===== config.mk =====
export PLATFORM = asap7
export DESIGN_NAME = alu_exec_ctrl_flat
export DESIGN_NICKNAME = d
export VERILOG_FILES = /design/src/rtl/alu_exec_ctrl_if.sv /design/src/rtl/alu_exec_ctrl.sv /design/src/flat_wrapper.sv
export SDC_FILE = /design/constraint.sdc
export NUM_CORES = 1
export LEC_CHECK = 0
export BUFFER_PORTS_ARGS = -buffer_cell BUFx2_ASAP7_75t_R
export CORE_ASPECT_RATIO = 0.6
export CORE_MARGIN = 2
export CORE_UTILIZATION = 55
export CORNER = BC
export CTS_BUF_LIST = BUFx8_ASAP7_75t_R BUFx16f_ASAP7_75t_R
export CTS_CLUSTER_DIAMETER = 15
export DETAILED_ROUTE_END_ITERATION = 16
export PLACE_DENSITY = 0.85
export SETUP_SLACK_MARGIN = 50.0
export SYNTH_ARGS = -nofsm -noshare
export SYNTH_HDL_FRONTEND = slang
export SYNTH_SLANG_ARGS = --single-unit

===== constraint.sdc =====
# times in ps, capacitances in fF
create_clock -name clk -period 230 [get_ports clk]
set_clock_uncertainty 15 [all_clocks]
set_input_delay 0 -clock clk [delete_from_list [all_inputs] [get_ports clk]]
set_output_delay 0 -clock clk [all_outputs]
set_load 5 [all_outputs]

===== src/rtl/alu_exec_ctrl_if.sv =====
// Command and result handshake bundle for the ALU issue/writeback stage.
// The master drives commands and accepts results; the slave is the controller.
interface alu_exec_ctrl_if #(
  parameter int NREG = 4
);
  localparam int AW = $clog2(NREG);

  logic          cmd_valid;
  logic          cmd_ready;
  logic [2:0]    cmd_op;
  logic [2:0]    cmd_n;
  logic [AW-1:0] cmd_ra;
  logic [AW-1:0] cmd_rb;
  logic          cmd_imm_en;
  logic [7:0]    cmd_imm;
  logic [AW-1:0] cmd_rd;
  logic          cmd_wb;

  logic          res_valid;
  logic          res_ready;
  logic [7:0]    res_data;
  logic [5:0]    res_flags;

  modport master (
    output cmd_valid, cmd_op, cmd_n, cmd_ra, cmd_rb, cmd_imm_en, cmd_imm, cmd_rd, cmd_wb,
    input  cmd_ready,
    input  res_valid, res_data, res_flags,
    output res_ready
  );

  modport slave (
    input  cmd_valid, cmd_op, cmd_n, cmd_ra, cmd_rb, cmd_imm_en, cmd_imm, cmd_rd, cmd_wb,
    output cmd_ready,
    output res_valid, res_data, res_flags,
    input  res_ready
  );
endinterface


===== src/rtl/alu_exec_ctrl.sv =====
// Issue/writeback stage around an external 8-bit combinational ALU: reads
// operands from a small register file, registers ALU inputs, captures result.
module alu_exec_ctrl #(
  parameter int NREG = 4
) (
  input  logic                      clk,
  input  logic                      rst_n,
  alu_exec_ctrl_if.slave            bus,
  output logic [7:0]                alu_a_o,
  output logic [7:0]                alu_b_o,
  output logic [2:0]                alu_s_o,
  output logic [2:0]                alu_n_o,
  output logic                      alu_si_o,
  input  logic [7:0]                alu_w_i,
  input  logic                      alu_co_i,
  input  logic                      alu_ov_i,
  input  logic                      alu_zero_i,
  input  logic                      alu_neg_i,
  input  logic                      alu_gt_i,
  input  logic                      alu_eq_i,
  output logic [5:0]                flags_o,
  input  logic [$clog2(NREG)-1:0]   dbg_addr_i,
  output logic [7:0]                dbg_data_o
);
  localparam int AW = $clog2(NREG);

  typedef enum logic [1:0] {IDLE, EXEC, RESP} state_t;

  state_t        state_q, state_d;
  logic          cmd_ready, res_valid, accept;
  logic [7:0]    rf_q [NREG];
  logic [7:0]    alu_a_q, alu_b_q;
  logic [2:0]    alu_s_q, alu_n_q;
  logic [AW-1:0] rd_q;
  logic          wb_q;
  logic [7:0]    res_data_q;
  logic [5:0]    res_flags_q, flags_q;
  logic [7:0]    opb;

  always_comb begin
    state_d   = state_q;
    cmd_ready = 1'b0;
    res_valid = 1'b0;
    case (state_q)
      IDLE: begin
        cmd_ready = 1'b1;
        if (bus.cmd_valid) state_d = EXEC;
      end
      EXEC: state_d = RESP;
      RESP: begin
        res_valid = 1'b1;
        // A new command may ride on the same cycle the result drains.
        cmd_ready = bus.res_ready;
        if (bus.res_ready) state_d = bus.cmd_valid ? EXEC : IDLE;
      end
      default: state_d = IDLE;
    endcase
  end

  assign accept = bus.cmd_valid && cmd_ready;
  assign opb    = bus.cmd_imm_en ? bus.cmd_imm : rf_q[bus.cmd_rb];

  always_ff @(posedge clk) begin
    if (!rst_n) begin
      state_q     <= IDLE;
      alu_a_q     <= '0;
      alu_b_q     <= '0;
      alu_s_q     <= '0;
      alu_n_q     <= '0;
      rd_q        <= '0;
      wb_q        <= 1'b0;
      res_data_q  <= '0;
      res_flags_q <= '0;
      flags_q     <= '0;
      for (int i = 0; i < NREG; i++) rf_q[i] <= '0;
    end else begin
      state_q <= state_d;
      if (accept) begin
        alu_a_q <= rf_q[bus.cmd_ra];
        alu_b_q <= opb;
        alu_s_q <= bus.cmd_op;
        alu_n_q <= bus.cmd_n;
        rd_q    <= bus.cmd_rd;
        wb_q    <= bus.cmd_wb;
      end
      // Writeback lands here so the next accept always sees the new value.
      if (state_q == EXEC) begin
        res_data_q  <= alu_w_i;
        res_flags_q <= {alu_co_i, alu_ov_i, alu_zero_i, alu_neg_i, alu_gt_i, alu_eq_i};
        flags_q     <= {alu_co_i, alu_ov_i, alu_zero_i, alu_neg_i, alu_gt_i, alu_eq_i};
        if (wb_q) rf_q[rd_q] <= alu_w_i;
      end
    end
  end

  assign bus.cmd_ready = cmd_ready;
  assign bus.res_valid = res_valid;
  assign bus.res_data  = res_data_q;
  assign bus.res_flags = res_flags_q;

  assign alu_a_o    = alu_a_q;
  assign alu_b_o    = alu_b_q;
  assign alu_s_o    = alu_s_q;
  assign alu_n_o    = alu_n_q;
  assign alu_si_o   = 1'b0;
  assign flags_o    = flags_q;
  assign dbg_data_o = rf_q[dbg_addr_i];
endmodule


===== src/flat_wrapper.sv =====
// flat-port wrapper written by rule: the top's interface ports become plain ports
module alu_exec_ctrl_flat 
#(
  parameter int NREG = 4
)
  (clk, rst_n, alu_a_o, alu_b_o, alu_s_o, alu_n_o, alu_si_o, alu_w_i, alu_co_i, alu_ov_i, alu_zero_i, alu_neg_i, alu_gt_i, alu_eq_i, flags_o, dbg_addr_i, dbg_data_o, bus_cmd_valid, bus_cmd_op, bus_cmd_n, bus_cmd_ra, bus_cmd_rb, bus_cmd_imm_en, bus_cmd_imm, bus_cmd_rd, bus_cmd_wb, bus_cmd_ready, bus_res_valid, bus_res_data, bus_res_flags, bus_res_ready);
  alu_exec_ctrl_if #(.NREG(NREG)) bus_i ();
  input  logic clk;
  input  logic rst_n;
  output logic [7:0] alu_a_o;
  output logic [7:0] alu_b_o;
  output logic [2:0] alu_s_o;
  output logic [2:0] alu_n_o;
  output logic alu_si_o;
  input  logic [7:0] alu_w_i;
  input  logic alu_co_i;
  input  logic alu_ov_i;
  input  logic alu_zero_i;
  input  logic alu_neg_i;
  input  logic alu_gt_i;
  input  logic alu_eq_i;
  output logic [5:0] flags_o;
  input  logic [$clog2(NREG)-1:0] dbg_addr_i;
  output logic [7:0] dbg_data_o;
  input wire logic [$bits(bus_i.cmd_valid)-1:0] bus_cmd_valid;
  input wire logic [$bits(bus_i.cmd_op)-1:0] bus_cmd_op;
  input wire logic [$bits(bus_i.cmd_n)-1:0] bus_cmd_n;
  input wire logic [$bits(bus_i.cmd_ra)-1:0] bus_cmd_ra;
  input wire logic [$bits(bus_i.cmd_rb)-1:0] bus_cmd_rb;
  input wire logic [$bits(bus_i.cmd_imm_en)-1:0] bus_cmd_imm_en;
  input wire logic [$bits(bus_i.cmd_imm)-1:0] bus_cmd_imm;
  input wire logic [$bits(bus_i.cmd_rd)-1:0] bus_cmd_rd;
  input wire logic [$bits(bus_i.cmd_wb)-1:0] bus_cmd_wb;
  output wire logic [$bits(bus_i.cmd_ready)-1:0] bus_cmd_ready;
  output wire logic [$bits(bus_i.res_valid)-1:0] bus_res_valid;
  output wire logic [$bits(bus_i.res_data)-1:0] bus_res_data;
  output wire logic [$bits(bus_i.res_flags)-1:0] bus_res_flags;
  input wire logic [$bits(bus_i.res_ready)-1:0] bus_res_ready;
  assign bus_i.cmd_valid = bus_cmd_valid;
  assign bus_i.cmd_op = bus_cmd_op;
  assign bus_i.cmd_n = bus_cmd_n;
  assign bus_i.cmd_ra = bus_cmd_ra;
  assign bus_i.cmd_rb = bus_cmd_rb;
  assign bus_i.cmd_imm_en = bus_cmd_imm_en;
  assign bus_i.cmd_imm = bus_cmd_imm;
  assign bus_i.cmd_rd = bus_cmd_rd;
  assign bus_i.cmd_wb = bus_cmd_wb;
  assign bus_cmd_ready = bus_i.cmd_ready;
  assign bus_res_valid = bus_i.res_valid;
  assign bus_res_data = bus_i.res_data;
  assign bus_res_flags = bus_i.res_flags;
  assign bus_i.res_ready = bus_res_ready;
  alu_exec_ctrl #(.NREG(NREG)) u_core (.clk(clk), .rst_n(rst_n), .bus(bus_i), .alu_a_o(alu_a_o), .alu_b_o(alu_b_o), .alu_s_o(alu_s_o), .alu_n_o(alu_n_o), .alu_si_o(alu_si_o), .alu_w_i(alu_w_i), .alu_co_i(alu_co_i), .alu_ov_i(alu_ov_i), .alu_zero_i(alu_zero_i), .alu_neg_i(alu_neg_i), .alu_gt_i(alu_gt_i), .alu_eq_i(alu_eq_i), .flags_o(flags_o), .dbg_addr_i(dbg_addr_i), .dbg_data_o(dbg_data_o));
endmodule

==> results of run 1 <==
per-layer routing:
layer | up-vias | share of wire (%)
M2 | 2749 | 37
M7 | - | 0
M5 | 0 | 3.3
M3 | 478 | 42
M4 | 55 | 18
M6 | 0 | 0
M1 | 1996 | -
layout make-up:
type | count | share of cell area, %
Clock buffer | 11 | 2.658
Clock inverter | 3 | 0.1812
Inverter | 86 | 5.256
Multi-Input combinational cell | 275 | 38.30
Sequential cell | 73 | 29.56
Tap cell | 56 | 2.255
Tie cell | 1 | 0.06041
Timing Repair Buffer | 208 | 21.73
report_power, final:
group	leakage (nW)	switching [mW]	internal [mW]
Combinational	34.0	0.150	0.129
Sequential	12.3	0.0107	0.511
Clock	1.72	0.164	0.218
metrics by stage:
stage	instances	hold WS, ps
CTS	702	0.7304
detailed placement	588	6.812
global placement	588	6.984
global route	713	0.9457
finish	713	1.689
floorplan	475	-11.42
critical path: stages, from the launching register on:
cell	delay [ps]
DFFHQNx2	52
INVx1	17
AND2x2	22
AND5x1	46
AO21x1	20
state kept, by name, summed over array words and instances (netlist names):
name / count
u_core.alu_n_o: 3
u_core.alu_s_o: 3
u_core.wb_q: 1
u_core.rf_q: 32
u_core.alu_a_o: 8
u_core.bus.res_data: 8
u_core.rd_q: 2
u_core.alu_b_o: 8
u_core.state_q: 2
u_core.flags_o: 6
cell families after synthesis:
group	Yosys count
buf+inv	127
flops	73
other cells	1
compound gates	162
simple gates	112
synthesized netlist by cell type:
cell type  count
OA211x2       71
AND3x1        17
DFFHQNx1      73
AND5x1         3
BUFx4f         2
OR5x1         11
INVx3          1
BUFx6f         3
AO222x2        8
BUFx2         31
INVx1         85
OR3x1         24
AND2x2         3
OA21x2         1
AOI21x1        1
BUFx3          5
NAND2x1       27
AO21x1        73
TIELOx1        1
NOR2x1        25
OAI21x1        8
NAND2x2        2
worst paths after layout:
check,startpoint,to,depth (start not counted)
setup / recovery,u_core.state_q[0],u_core.rf_q[1][6],4
hold / removal,alu_gt_i,u_core.flags_o[1],5
setup reg to reg,u_core.state_q[0],u_core.rf_q[1][6],4
hold reg to reg,u_core.rf_q[3][1],u_core.rf_q[3][1],1
what timing repair did:
item                                    CTS  global route
cloned                                    0             1
setup buffers                             5            10
hold endpoints to repair                 65             0
hold buffers                             95             0
gates resized for setup                  12             6
endpoints found under the setup margin   46            49
pin swaps                                 2             3
==> impl_metrics.json, run 1 <==
{
  "first_iter_violations": 245,
  "finalCriticalPeriod_ps": 184.4,
  "layout.nets": 696,
  "cts-htree-levels": 3,
  "m2Wirelength_microns": 583,
  "dr.pass1.iters": 4,
  "start_kind": "flip-flop",
  "synthesis.nets": 517,
  "ant_nets": 0,
  "synth-compound-area-share_pct": 30.73,
  "syn_to_final_growth_pct": 29.22,
  "io_pins": 95,
  "viasPerCell": 7.403,
  "cts.path.max_buffers": 2,
  "synth_simple_gate_area_share_pct": 18.42,
  "synth_top_area_share_pct": 37.99,
  "clockRootBuffer": "BUFx8",
  "drc": 0,
  "fin_area_sq_um": 72.40,
  "antennaDiodeCount": 0,
  "first_global_vias": 4500,
  "place_area_sq_um": 61.53,
  "seq_area_frac_synth_pct": 37.99,
  "worst_ep_arrival_time_ps": 201,
  "grt_use_m2_pct": 23.31,
  "wl_m4_microns": 283,
  "start_util_pct": 57.19,
  "slew_headroom_pct": 67.30,
  "final_cell_mix": "BUFx2, INVx1, AO21x1",
  "die_h_microns": 11.82,
  "cts_tree": "done",
  "insertion_delay_ps": 40,
  "drive_gt1_share_pct": 48.40,
  "routed-via-count": 5278,
  "synth_comb_area_leader": "compound AO/OA/AOI/OAI gates",
  "place_ws_ps": 20.17,
  "grt_util_m3_pct": 16.01,
  "status": "completed",
  "utilization_pct": 73.90,
  "setup-tns-final_ps": 0,
  "hpwlAfterDp_microns": 1090,
  "netlist_area_sq_um": 56.03,
  "finalSetupViolCount": 0,
  "grt_max_degree": 53,
  "synthCells": 475,
  "syn_area_per_cell_sq_um": 0.1180,
  "cap_violations": 0,
  "reg2reg_slack_ps": 46,
  "power_mw": 1.183,
  "worstMarginPinSlew_ps": 104.6,
  "grt_pass1_wl_microns": 2368,
  "globalplace.congestion": 0.5838,
  "synth.distinct_cells": 22,
  "core-area_sq_um": 97.98,
  "cts_made_buffers": 9,
  "layout.cells.most_common": "BUFx2",
  "die_w_microns": 17.03,
  "end_kind": "flip-flop",
  "max_freq_mhz": 5424,
  "ff_latch_area_sq_um": 21.40,
  "fillers": 499,
  "ir_drop_mv": 5.016,
  "die-area_sq_um": 201.3,
  "fin_crit_sh_pct": 80.17,
  "final.setup.worst_slack_ps": 45.62,
  "clkTransAtPathRegs_ps": 12,
  "rows": 28,
  "grt_busiest_layer": "M2",
  "multi_input_area_sq_um": 27.73,
  "synthAdderAreaFrac_pct": 0,
  "hold_viol": 0,
  "critPathRequiredTime_ps": 247,
  "ys_seq_elements": 73,
  "p_leak_nw": 48.03,
  "wl_microns": 1588,
  "powerDensity_nw_per_um2": 16340,
  "synth_xor_area_share_pct": 0,
  "rsz0062_at_grt": "yes",
  "synth.top_cells.by_area": "DFFHQNx1, OA211x2, AO21x1",
  "gr-usage-all-layers_pct": 9.254,
  "m4_usage_pct": 3.615,
  "slew_violations": 0,
  "port_buffers": 93,
  "synth_top_area_cell": "DFFHQNx1",
  "hp-class": "in2reg",
  "crit_fanout": 8,
  "grt_overflow": 0,
  "clkSinkCount": 73,
  "critPathKind": "reg2reg",
  "wl_m3_microns": 669,
  "ys_warn_count": 1,
  "avgRoutedWirePerCell_microns": 2.227
}
Note: power is estimated with default switching activity, not from simulation.
==> run 2, diff against run 1 <==
clock period = 170 ps   (was 230 ps; I/O delays follow)
==> run 2 against run 1 <==
Against the previous run:
- the flow now finishes with violations (negative setup slack)
- sequential cell count unchanged
- count of clock-buffer cells in the layout increased by 2
- worst setup slack got worse by 60 ps
- wire length increased by 18%
- hold slack got worse by 1.5 ps
- non-clock buffer count increased by 51
- design area increased by 12%
==> impl_metrics.json, run 2 (synthesis gave the netlist of run 1 again) <==
{
  "viasPerCell": 7.432,
  "ir_drop_mv": 6.199,
  "finalSetupViolCount": 58,
  "core-area_sq_um": 97.98,
  "end_kind": "flip-flop",
  "critPathKind": "reg2reg",
  "whs_ps": 0.2016,
  "clockRootBuffer": "BUFx8",
  "largest_reg_flops": 32,
  "final.setup.worst_slack_ps": -14.84,
  "drc": 0,
  "globalplace.congestion": 0.6479,
  "worst_ep_arrival_time_ps": 200,
  "m2Wirelength_microns": 617,
  "min_to": "u_core.rf_q[2][3]",
  "wl_microns": 1872,
  "regMostFlops": "u_core.rf_q",
  "hp-start": "alu_w_i[3]",
  "crit_fanout": 4,
  "final_cells": 766,
  "cap_violations": 0,
  "finalCriticalPeriod_ps": 184.8,
  "fillers": 386,
  "critPathRequiredTime_ps": 185,
  "clkSinkCount": 73,
  "final_cell_mix": "BUFx2, BUFx3, INVx1",
  "gr-usage-all-layers_pct": 10.43,
  "worstReg2RegEnd": "u_core.rf_q[3][1]",
  "min_path_cells": 5,
  "die_w_microns": 17.03,
  "first_global_vias": 4903,
  "worstMarginPinSlew_ps": 50.95,
  "ant_nets": 0,
  "grt_overflow": 0,
  "grt_pass1_wl_microns": 2642,
  "cts_tree": "done",
  "cts_made_buffers": 9,
  "start_kind": "flip-flop",
  "rows": 28,
  "worstSetupStartpoint": "u_core.state_q[1]",
  "layout.nets": 747,
  "drive_gt1_share_pct": 53.24,
  "hp-class": "in2reg",
  "io_pins": 95,
  "cts.path.max_buffers": 2,
  "status": "finished with violations",
  "avgRoutedWirePerCell_microns": 2.444,
  "wl_m4_microns": 299,
  "r2r_cells": 5,
  "dp.cells": 613,
  "cts-htree-levels": 3,
  "grt_max_degree": 33,
  "dr.pass1.iters": 4,
  "power_mw": 1.781,
  "die-area_sq_um": 201.3,
  "p_leak_nw": 59.07,
  "rsz0062_at_grt": "yes",
  "fin_crit_sh_pct": 108.7,
  "syn_to_final_growth_pct": 44.86,
  "powerDensity_nw_per_um2": 21950,
  "wl_m3_microns": 897,
  "port_buffers": 93,
  "die_h_microns": 11.82,
  "first_iter_violations": 207,
  "hpwlAfterDp_microns": 1159,
  "clkTransAtPathRegs_ps": 14,
  "max_freq_mhz": 5410,
  "violations": "negative setup slack",
  "reg2reg_slack_ps": -15,
  "start_util_pct": 57.19,
  "layout.cells.most_common": "BUFx2",
  "insertion_delay_ps": 42,
  "place_ws_ps": -9.058,
  "slew_violations": 0,
  "utilization_pct": 82.84,
  "hold_viol": 0,
  "routed-via-count": 5693,
  "slew_headroom_pct": 84.08,
  "antennaDiodeCount": 0,
  "r2r_start": "u_core.state_q[1]"
}
## run 2: how the worst max path moves through the flow
| stage | endpoint |
|---|---|
| after floorplan | u_core.rf_q[3][0] |
| after global placement | u_core.rf_q[0][5] |
| after detailed placement | u_core.rf_q[0][0] |
| after CTS | dbg_data_o[7] |
| after global routing | u_core.rf_q[3][5] |
| final | u_core.rf_q[3][1] |
## run 2: area by class of cell
| type | instances | area, sq um | share of cell area (%) |
|---|---|---|---|
| Clock buffer | 13 | 2.420 | 2.982 |
| Timing Repair Buffer | 259 | 23.21 | 28.60 |
| Inverter | 86 | 3.951 | 4.868 |
| Multi-Input combinational cell | 275 | 28.43 | 35.03 |
| Tap cell | 56 | 1.633 | 2.012 |
| Sequential cell | 73 | 21.33 | 26.28 |
| Tie cell | 1 | 0.04374 | 0.05389 |
| Clock inverter | 3 | 0.1458 | 0.1796 |
## run 2: timing repair
action / in CTS / in global routing
resized for setup: 99 / 23
endpoints found under the hold margin: 73 / 0
setup buffers: 20 / 19
pin swaps: 31 / 36
gates cloned: 5 / 0
hold buffers: 93 / 0
setup endpoints to repair: 125 / 124
## run 2: metrics by stage
| step | setup TNS (ps) | instance area (sq um) |
|---|---|---|
| floorplan | -57.51 | 56.45 |
| global placement | -36.09 | 64.18 |
| detailed placement | -103.4 | 64.18 |
| CTS | -184.2 | 78.69 |
| global route | -469.9 | 81.17 |
| finish | -347.9 | 81.17 |
## run 2: power breakdown
group	switching (mW)	internal [mW]
logic	0.226	0.233
clock network	0.242	0.374
registers	0.0156	0.690
## run 2: worst max-delay path, cell delays in order, from the launching register on
cell      delay [ps]
DFFHQNx2          48
INVx3              9
OR5x1             41
BUFx3             20
OR5x1             30
OAI21x1            8
## run 2: per-layer routing
layer	GRT usage, %	part of all wire, %
M2	23.21	33
M3	20.19	48
M4	4.872	16
M5	2.606	3.1
M6	0	0
M7	0	0
